**src/rtl/instr_prefetch_buffer.sv**
```systemverilog
// Instruction prefetch buffer: issues word-aligned fetches and queues returned words with their PC for IF.
// Optional macro PREFETCH_BYPASS_EN: a response arriving at an empty FIFO is presented to IF combinationally.
module instr_prefetch_buffer #(
    parameter int WORD_WIDTH = 32,
    parameter int DEPTH      = 4
) (
    input  logic                  clk,
    input  logic                  rst,
    input  logic                  fetch_en_i,
    input  logic [WORD_WIDTH-1:0] pc_start_addr_i,
    input  logic                  branch_i,
    input  logic [WORD_WIDTH-1:0] branch_addr_i,
    output logic                  instr_req_o,
    output logic [WORD_WIDTH-1:0] instr_addr_o,
    input  logic                  instr_gnt_i,
    input  logic                  instr_rvalid_i,
    input  logic [WORD_WIDTH-1:0] instr_rdata_i,
    output logic                  instr_valid_o,
    input  logic                  instr_ready_i,
    output logic [WORD_WIDTH-1:0] instr_rdata_o,
    output logic [WORD_WIDTH-1:0] pc_o,
    output logic                  busy_o
);
    localparam int AW = $clog2(DEPTH);
    localparam int CW = AW + 1;
    localparam logic [CW:0] DEPTH_C = (CW+1)'(DEPTH);

    typedef enum logic {IDLE, RUN} state_t;

    state_t                state_q, state_d;
    logic                  req_q, req_d;
    logic [WORD_WIDTH-1:0] req_addr_q, req_addr_d;
    logic                  stale_q, stale_d;
    logic [WORD_WIDTH-1:0] next_addr_q, next_addr_d;
    logic [WORD_WIDTH-1:0] resp_pc_q, resp_pc_d;
    logic [CW-1:0]         out_q, out_d;
    logic [CW-1:0]         discard_q, discard_d;
    logic [CW-1:0]         cnt_q, cnt_d;
    logic [AW-1:0]         rd_ptr_q, rd_ptr_d;
    logic [AW-1:0]         wr_ptr_q, wr_ptr_d;
    logic [WORD_WIDTH-1:0] fifo_data_q [DEPTH];
    logic [WORD_WIDTH-1:0] fifo_data_d [DEPTH];
    logic [WORD_WIDTH-1:0] fifo_pc_q   [DEPTH];
    logic [WORD_WIDTH-1:0] fifo_pc_d   [DEPTH];

    logic        gnt_fire, drop, push_cand, push, pop, bypass, empty;
    logic [CW:0] inflight;

    // Both handshakes transfer on a cycle where the initiator's valid (req / instr_valid_o) and the
    // responder's accept (gnt / instr_ready_i) are high together; once raised, req holds with a stable address.
    always_comb begin
        gnt_fire  = req_q && instr_gnt_i;
        drop      = instr_rvalid_i && (discard_q != '0);
        push_cand = instr_rvalid_i && (discard_q == '0) && !branch_i;
        empty     = (cnt_q == '0);
`ifdef PREFETCH_BYPASS_EN
        bypass    = empty && push_cand;
`else
        bypass    = 1'b0;
`endif
        instr_valid_o = (!empty || bypass) && !branch_i;
        instr_rdata_o = bypass ? instr_rdata_i : fifo_data_q[rd_ptr_q];
        pc_o          = bypass ? resp_pc_q : fifo_pc_q[rd_ptr_q];
        pop           = instr_valid_o && instr_ready_i && !bypass;
        push          = push_cand && !(bypass && instr_ready_i);

        instr_req_o  = req_q;
        instr_addr_o = req_addr_q;
        busy_o       = (out_q != '0) || (discard_q != '0) || req_q;

        state_d     = state_q;
        next_addr_d = next_addr_q;
        resp_pc_d   = resp_pc_q;
        stale_d     = stale_q && !gnt_fire;
        fifo_data_d = fifo_data_q;
        fifo_pc_d   = fifo_pc_q;
        rd_ptr_d    = rd_ptr_q;
        wr_ptr_d    = wr_ptr_q;

        out_d = out_q + CW'(gnt_fire) - CW'(instr_rvalid_i);
        cnt_d = cnt_q + CW'(push) - CW'(pop);

        // A stale request that finally gets granted becomes one more response to throw away.
        discard_d = discard_q;
        if (drop)
            discard_d = discard_d - CW'(1);
        if (gnt_fire && stale_q)
            discard_d = discard_d + CW'(1);

        if (gnt_fire && !stale_q)
            next_addr_d = next_addr_q + WORD_WIDTH'(4);

        if (push) begin
            fifo_data_d[wr_ptr_q] = instr_rdata_i;
            fifo_pc_d[wr_ptr_q]   = resp_pc_q;
            wr_ptr_d              = wr_ptr_q + AW'(1);
        end
        if (push_cand)
            resp_pc_d = resp_pc_q + WORD_WIDTH'(4);
        if (pop)
            rd_ptr_d = rd_ptr_q + AW'(1);

        case (state_q)
            IDLE: begin
                if (fetch_en_i) begin
                    state_d     = RUN;
                    next_addr_d = {pc_start_addr_i[WORD_WIDTH-1:2], 2'b00};
                    resp_pc_d   = {pc_start_addr_i[WORD_WIDTH-1:2], 2'b00};
                end
            end
            RUN: begin
                if (!fetch_en_i && !(req_q && !instr_gnt_i))
                    state_d = IDLE;
            end
            default: state_d = IDLE;
        endcase

        if (branch_i) begin
            next_addr_d = {branch_addr_i[WORD_WIDTH-1:2], 2'b00};
            resp_pc_d   = {branch_addr_i[WORD_WIDTH-1:2], 2'b00};
            discard_d   = out_d;
            stale_d     = req_q && !instr_gnt_i;
            cnt_d       = '0;
            rd_ptr_d    = '0;
            wr_ptr_d    = '0;
        end

        // Every buffered or in-flight word reserves a FIFO slot, so a response can never overflow it.
        inflight   = {1'b0, cnt_d} + {1'b0, out_d};
        req_d      = 1'b0;
        req_addr_d = req_addr_q;
        if (req_q && !instr_gnt_i) begin
            req_d = 1'b1;
        end else if (state_d == RUN && fetch_en_i && inflight < DEPTH_C) begin
            req_d      = 1'b1;
            req_addr_d = next_addr_d;
        end
    end

    always_ff @(posedge clk) begin
        if (rst) begin
            state_q     <= IDLE;
            req_q       <= 1'b0;
            req_addr_q  <= '0;
            stale_q     <= 1'b0;
            next_addr_q <= '0;
            resp_pc_q   <= '0;
            out_q       <= '0;
            discard_q   <= '0;
            cnt_q       <= '0;
            rd_ptr_q    <= '0;
            wr_ptr_q    <= '0;
            for (int i = 0; i < DEPTH; i++) begin
                fifo_data_q[i] <= '0;
                fifo_pc_q[i]   <= '0;
            end
        end else begin
            state_q     <= state_d;
            req_q       <= req_d;
            req_addr_q  <= req_addr_d;
            stale_q     <= stale_d;
            next_addr_q <= next_addr_d;
            resp_pc_q   <= resp_pc_d;
            out_q       <= out_d;
            discard_q   <= discard_d;
            cnt_q       <= cnt_d;
            rd_ptr_q    <= rd_ptr_d;
            wr_ptr_q    <= wr_ptr_d;
            fifo_data_q <= fifo_data_d;
            fifo_pc_q   <= fifo_pc_d;
        end
    end
endmodule

```
**config.mk**
```make
export PLATFORM = asap7
export DESIGN_NAME = instr_prefetch_buffer
export DESIGN_NICKNAME = d
export VERILOG_FILES = /design/src/rtl/instr_prefetch_buffer.sv
export SDC_FILE = /design/constraint.sdc
export NUM_CORES = 1
export LEC_CHECK = 0
export BUFFER_PORTS_ARGS = -buffer_cell BUFx2_ASAP7_75t_R
export CAP_MARGIN = 10
export CELL_PAD_IN_SITES_DETAIL_PLACEMENT = 1
export CELL_PAD_IN_SITES_GLOBAL_PLACEMENT = 1
export CORE_MARGIN = 1
export CORE_UTILIZATION = 51
export CORNER = BC
export DETAILED_ROUTE_END_ITERATION = 6
export GPL_TIMING_DRIVEN = 0
export HOLD_SLACK_MARGIN = 12.0
export PLACE_DENSITY = 0.86
export REMOVE_ABC_BUFFERS = 1
export SYNTH_ARGS = -nofsm -noshare
export SYNTH_HDL_FRONTEND = slang
export SYNTH_SLANG_ARGS = --single-unit
```
**constraint.sdc**
```tcl
# times in ps, capacitances in fF
create_clock -name clk -period 1203 [get_ports clk]
set_clock_uncertainty 10 [all_clocks]
set_input_delay 360.9 -clock clk [delete_from_list [all_inputs] [get_ports clk]]
set_output_delay 360.9 -clock clk [all_outputs]
set_load 1 [all_outputs]
```
# Word-level counts from Yosys, hierarchy flattened
# Index checks and enable logic that the tools add are counted.
[word_totals]
regBits = 368
input_bits = 103
[classes]
magnitude_cmp = 4
muxes = 28
reduce_logical = 29
add_sub_neg = 11
n_bitwise = 4
[op_table]
columns = ["cell", "n"]
rows = [
  ["$mux 32", 13],
  ["$bwmux 128", 2],
  ["$bmux 32 s2", 2],
  ["$add 32x3->32 const B", 2],
  ["$demux 32 s2", 1],
  ["$logic_and 1x1->1", 14],
  ["$mux 3", 4],
  ["$logic_not 1->1", 7],
  ["$add 3x1->3", 2],
  ["$ge 3x3->1 const B", 2],
  ["$logic_not 3->1", 2],
  ["$not 2->3", 2],
  ["$reduce_bool 3->1", 2],
  ["$sub 3x1->3", 2],
  ["$mux 1", 5],
  ["$add 2x1->2 const B", 2],
  ["$add 3x3->4", 1],
  ["$lt 4x3->1 const B", 1],
  ["$add 3x1->3 const B", 1],
  ["$lt 3x1->1 const B", 1],
  ["$sub 3x1->3 const B", 1],
  ["$logic_or 1x1->1", 2],
  ["$not 1->1", 2],
  ["$pmux 1 s2", 1],
  ["other kinds (2)", 2],
]

# Depth between registers and ports, before layout
# Gate-level depths: netlist (run 1).
[depth]
depth_word = 11
ltp_mapped = 13
mapped_depth_nobuf = 11

# Least setup slack after synthesis (run 1)
# Ideal clock, no wire load.
[synth_timing]
path_kind = "input -> output"
startpoint = "input branch_i"
endpoint = "output instr_valid_o"
t_arrival_ps = 418.2
setup_slack_ps = 413.9
stages = 3
required_ps = 832.1
cell_sequence = "BUFx2 -> BUFx2 -> NOR2x1"
[synth_between]
elab_chain_len = 2
[synth_rtl]
columns = ["element", "line_no", "rtl"]
rows = [
  ["start, declared", "11", "input logic branch_i,"],
  ["$logic_not 1->1", "61", "instr_valid_o = (!empty || bypass) && !branch_i;"],
  ["$logic_and 1x1->1", "61", ""],
  ["end, declared", "18", "output logic instr_valid_o,"],
]
# Every way passes these cells.

# Worst setup path in the final report (run 1)
# Ends and elaborated chain as after synthesis.

==> metrics, run 1 <==
PwrDens 4070 nW/um^2; Remaining Overflow, GRT 0; CP Launch Type input pin; CP max stage delay 50 ps; IO Pins 202; initial core utilization 0.518; design area 277 um^2; # DRC 0; ratio of cells with drive above 1 in the final layout 0.385; crit path time final 845 ps; Slew Limit Fails 0; RD Place Congestion 0.573; Post-CTS Hold Fix Bufs 0; critical path type in -> out; global router's overall resource usage 0.115; Tightest Pin Transition 217 ps; sequential-to-total area share from yosys stat 0.406; drt first pass iters 4; core footprint 496 um^2; hold slack final 25.2 ps; clock share of power 0.318; diode count 0; Root Driver BUFx8; Area after DPL 268 um^2; Pint 0.829 mW; Sw Pwr 0.300 mW; Iter 0 DRT Violations 428; Resize count post-CTS 0; Synth Cell Area 257 um^2; unrepaired setup endpoints after global routing no; first-pass GRT wire length 8.96 mm; Reg power frac 0.480; setup ws final 358 ps; Worst-Skew Late Latency 72 ps; status finished, final reports clean; switching part of the total power 0.266; Netlist cell types 36; max-cap viol count 0; largest net degree at the start of global routing 91; WL final 5.79 mm; Tot Pwr 1.13 mW; H-tree levels 1; most frequent CP cell BUFx2; wire length on M3 2.89 mm; post-CTS setup buffers 0; cell chain of the critical path BUFx2 > NOR2x1 > BUFx2; Die W 24.4 um; Final HPWL DP 3.92 mm; wire length on M2 2.22 mm; final setup TNS 0 ps; Max clock buf depth 3; Die H 24.4 um; most common cell after layout, fill and taps aside DFFHQNx1; synthesized flop and latch total 358; Via density 8.04; HP Start next_addr_q[1]; combinational power share 0.202; die area 598 um^2; Yosys warning total 1; vias in the first global route 17,500; Num CTS Buffers 20; CP Capture Type output pin; Final nets 2,174; Final period util 0.703; worst slack, placed 324 ps; Mean Syn Cell Area 0.127 um^2; Worst Setup SP branch_i; Leak 194 nW; WL per Instance 2.58 um; DP Cell Count 2,211; CP required 832 ps; Worst Path Max Fanout 41; clock sinks 358; Fin. Hold Viols 0; M4 WL 553 um; relative slew slack 0.322; CTS tree built; fmax 1180 MHz; Port Buffers 195; row count 82; most frequent cells in the layout DFFHQNx1 (356), OA211x2 (319), NAND2x1 (259), INVx1 (247), BUFx2 (200); area growth from synthesis to layout 7.89%; worst min path class reg -> reg; Final ANT Viol Nets 0; Non-Filler Instances 2,246; Worst-path clk slew 18 ps; Max VDD drop 0.00169 V; post-layout util 0.559; Setup-failing EPs final 0; vias 18,100; CP max-delay cell BUFx2; Mapped Cells 2,019; FF-to-FF Start discard_q[2]; crit path DAT 474 ps
## metal layers
metal / share of wire / GRT usage / vias to the layer above
M4: 0.095 / 0.0308 / 125
M3: 0.50 / 0.244 / 892
M6: 0 / 0 / 0
M5: 0.022 / 0.0184 / 0
M1: - / - / 6937
M7: 0 / 0 / -
M2: 0.38 / 0.264 / 10100
## cells in the mapped netlist
| cell | instances | share of area |
|---|---|---|
| OR3x1 | 35 | 0.012 |
| OAI21x1 | 14 | 0.0064 |
| OA22x2 | 21 | 0.012 |
| AOI21x1 | 5 | 0.0023 |
| BUFx4f | 2 | 0.00091 |
| FAx1 | 2 | 0.0016 |
| NOR3x1 | 7 | 0.0044 |
| AND2x2 | 21 | 0.0071 |
| OR5x1 | 14 | 0.0064 |
| BUFx6f | 1 | 0.00057 |
| TIELOx1 | 1 | 0.00017 |
| AND3x1 | 22 | 0.0075 |
| OA31x2 | 10 | 0.0085 |
| OA211x2 | 319 | 0.14 |
| OR2x2 | 87 | 0.030 |
| NOR2x1 | 84 | 0.029 |
| AND5x1 | 1 | 0.00045 |
| AO21x1 | 172 | 0.059 |
| INVx2 | 1 | 0.00023 |
| BUFx2 | 183 | 0.052 |
| INVx1 | 249 | 0.042 |
| OA21x2 | 18 | 0.0071 |
| DFFHQNx1 | 358 | 0.41 |
| AO31x2 | 6 | 0.0054 |
| AO32x1 | 23 | 0.010 |
| OR4x2 | 1 | 0.00045 |
| AND4x1 | 10 | 0.0040 |
| AOI211x1 | 2 | 0.0014 |
| AOI22x1 | 6 | 0.0034 |
| OAI22x1 | 1 | 0.00057 |
| NAND2x1 | 259 | 0.088 |
| XNOR2x2 | 24 | 0.015 |
| OR4x1 | 25 | 0.0099 |
| XOR2x2 | 28 | 0.017 |
| AO222x2 | 6 | 0.0041 |
| BUFx3 | 1 | 0.00034 |
## final cells by class
cell class	count	area, um^2
clock buffer	34	8.47
clock inverter	1	0.350
fill	3362	219
inverter	250	11.0
multi-input combinational	1223	128
sequential	358	104
tap	164	4.78
tie	2	0.0875
timing repair buffer	214	20.3
## path summary, 6_finish.rpt
check	cells past startpoint	endpoint	slack, ps
max reg2reg	11	instr_addr_o[24]	705
max	3	instr_valid_o	358
min	1	next_addr_q[1]	25
min reg2reg	1	next_addr_q[1]	25
## worst max-delay path, delay by kind of cell
kind	cells	cell delay, ps
buf+inv	2	70
simple gates	1	22
## logic make-up (layout without fill, tap and decap cells)
group                      count (synthesis)  in the layout  share of synthesized area
AOI/OAI and AO/OA                        603            603                      0.265
xor gates and xnor gates                  52             52                     0.0325
adders and majority gates                  2              2                    0.00159
buffers and inverters                    437            499                     0.0963
and+or+nand+nor                          566            566                      0.198
other                                      1              2                   0.000170
DFF                                      358            358                      0.406
## power by group through the flow
stage,Combinational (mW),Sequential [mW],Clock [mW]
floorplan,0.165,0.554,0
global placement,0.235,0.558,0
detailed placement,0.228,0.558,0
CTS,0.230,0.543,0.361
global route,0.240,0.544,0.374
finish,0.229,0.542,0.359
## registers in the layout (all words and copies together), names as in the netlist
signal	count
cnt_q	3
discard_q	3
fifo_data_q	128
fifo_pc_q	120
instr_addr_o	32
instr_req_o	1
next_addr_q	32
out_q	3
rd_ptr_q	2
resp_pc_q	30
stale_q	1
state_q	1
wr_ptr_q	2
No activity file was read; power rests on OpenSTA's default activity.
==> run 2, diff against run 1 <==
- CORE_UTILIZATION: 51 -> 43
- PLACE_DENSITY: 0.86 -> 0.78
- clock period: 1203 -> 750 ps (I/O delays scaled with it)
==> metrics, run 2 (synthesis results as in run 1) <==
status finished, final reports clean (unchanged); Fillers 3,721 (was 3,362); Final period util 0.913; vias in the first global route 17,500 (about the same); wire length on M2 2.42 mm (was 2.22 mm); area growth from synthesis to layout 8.29% (was 7.89%); Tightest Pin Transition 223 ps (was 217 ps); vias 18,000 (was 18,100); max-cap viol count 0 (unchanged); drt first pass iters 4 (unchanged); Iter 0 DRT Violations 394 (was 428); PwrDens 6520 nW/um^2 (was 4070 nW/um^2); diode count 0 (unchanged); Max VDD drop 0.00213 V (was 0.00169 V); Die W 26.4 um (was 24.4 um); Worst Path Max Fanout 41 (unchanged); crit path DAT 733 ps (was 474 ps); M4 WL 503 um (was 553 um); Port Buffers 195 (unchanged); CTS tree built (unchanged); Largest regs fifo_data_q x128, fifo_pc_q x120 (unchanged); Final HPWL DP 4.09 mm (was 3.92 mm); Leak 195 nW (was 194 nW); Final ANT Viol Nets 0 (unchanged); Post-CTS Hold Fix Bufs 0 (unchanged); Root Driver BUFx8 (unchanged); row count 90 (was 82); core footprint 593 um^2 (was 496 um^2); Worst-path clk slew 12 ps (was 18 ps); final setup TNS 0 ps (unchanged); wire length on M3 2.94 mm (was 2.89 mm); WL per Instance 2.64 um (was 2.58 um); most common cell after layout, fill and taps aside DFFHQNx1 (unchanged); post-CTS setup buffers 0 (unchanged); largest reg by FF count fifo_data_q (unchanged); global router's overall resource usage 0.0999 (was 0.115); most frequent cells in the layout DFFHQNx1 (356), OA211x2 (319), NAND2x1 (259), INVx1 (247), BUFx2 (199) (was DFFHQNx1 (356), OA211x2 (319), NAND2x1 (259), INVx1 (247), BUFx2 (200)); Slew Limit Fails 0 (unchanged); Fin. Hold Viols 0 (unchanged); max reg flops 128 (unchanged); Num CTS Buffers 20 (unchanged); Remaining Overflow, GRT 0 (unchanged); Final nets 2,176 (was 2,174); Die H 26.4 um (was 24.4 um); die area 699 um^2 (was 598 um^2); clock sinks 358 (unchanged); largest net degree at the start of global routing 86 (was 91); CP Launch Type input pin (unchanged); crit path time final 685 ps; Worst-Skew Late Latency 71 ps (was 72 ps); Max clock buf depth 3 (unchanged); IO Pins 202 (unchanged); critical path type in -> reg (was in -> out); CP Capture Type flip-flop (was output pin); worst min path class reg -> reg (unchanged); H-tree levels 1 (unchanged); Setup-failing EPs final 0 (unchanged); setup ws final 65.0 ps (was 358 ps); first-pass GRT wire length 9.21 mm (was 8.96 mm); unrepaired setup endpoints after global routing no (unchanged); CP required 798 ps (was 832 ps); fmax 1460 MHz; relative slew slack 0.302 (was 0.322); WL final 5.97 mm (was 5.79 mm); RD Place Congestion 0.568 (was 0.573); Resize count post-CTS 0 (unchanged); # DRC 0 (unchanged); ratio of cells with drive above 1 in the final layout 0.385 (about the same); Via density 7.97 (was 8.04); initial core utilization 0.433 (was 0.518); worst slack, placed -4.29 ps (was 324 ps)
run 2: worst paths after layout:
kind	to	slack, ps	start	depth (start not counted)
hold / removal	next_addr_q[1]	26	next_addr_q[1]	1
setup reg to reg	instr_addr_o[24]	267	discard_q[2]	11
setup / recovery	instr_addr_o[24]	65	branch_i	12
hold reg to reg	next_addr_q[1]	26	next_addr_q[1]	1
run 2: power by group:
| part | internal (mW) | switching (mW) | leakage (nW) |
|---|---|---|---|
| registers | 0.825 | 0.0438 | 58.7 |
| logic | 0.192 | 0.174 | 128 |
| clock network | 0.318 | 0.261 | 8.51 |
| total | 1.34 | 0.479 | 195 |
run 2: per-stage QoR:
| step | utilization | area, um^2 | cells | total power, mW | hold WS, ps |
|---|---|---|---|---|---|
| 2_1_floorplan | - | 243 | 1833 | 1.15 | 24.3 |
| 3_3_place_gp | 0.443 | 263 | 2208 | 1.27 | 25.1 |
| 3_5_place_dp | 0.455 | 270 | 2229 | 1.26 | 25.3 |
| 4_1_cts | 0.469 | 278 | 2264 | 1.82 | 25.7 |
| 5_1_grt | 0.469 | 278 | 2264 | 1.86 | 26.4 |
| 6_report | 0.469 | 278 | 2264 | 1.81 | 25.7 |
run 2: critical path, stage by stage:
cell and delay [ps]:
BUFx2 52, INVx1 65, AND2x2 42, XNOR2x2 23
OR2x2 19, FAx1 38, INVx1 15, AO21x1 18
OR5x1 35, OA211x2 52, NOR2x1 74, OA31x2 43
run 2: area by class of cell:
| cell class | count | area, um^2 | area share |
|---|---|---|---|
| tap | 180 | 5.25 | 0.0189 |
| clock buffer | 33 | 8.51 | 0.0306 |
| inverter | 250 | 11.0 | 0.0395 |
| tie | 2 | 0.0875 | 0.000314 |
| timing repair buffer | 216 | 21.0 | 0.0753 |
| clock inverter | 2 | 0.190 | 0.000681 |
| multi-input combinational | 1223 | 128 | 0.460 |
| sequential | 358 | 104 | 0.375 |
run 2: routing by layer:
| metal | vias up | GRT usage | share of wire |
|---|---|---|---|
| M4 | 96 | 0.0270 | 0.084 |
| M2 | 10200 | 0.235 | 0.41 |
| M3 | 824 | 0.209 | 0.49 |
| M7 | - | 0 | 0 |
| M1 | 6941 | - | - |
| M5 | 0 | 0.0126 | 0.018 |
| M6 | 0 | 0 | 0 |
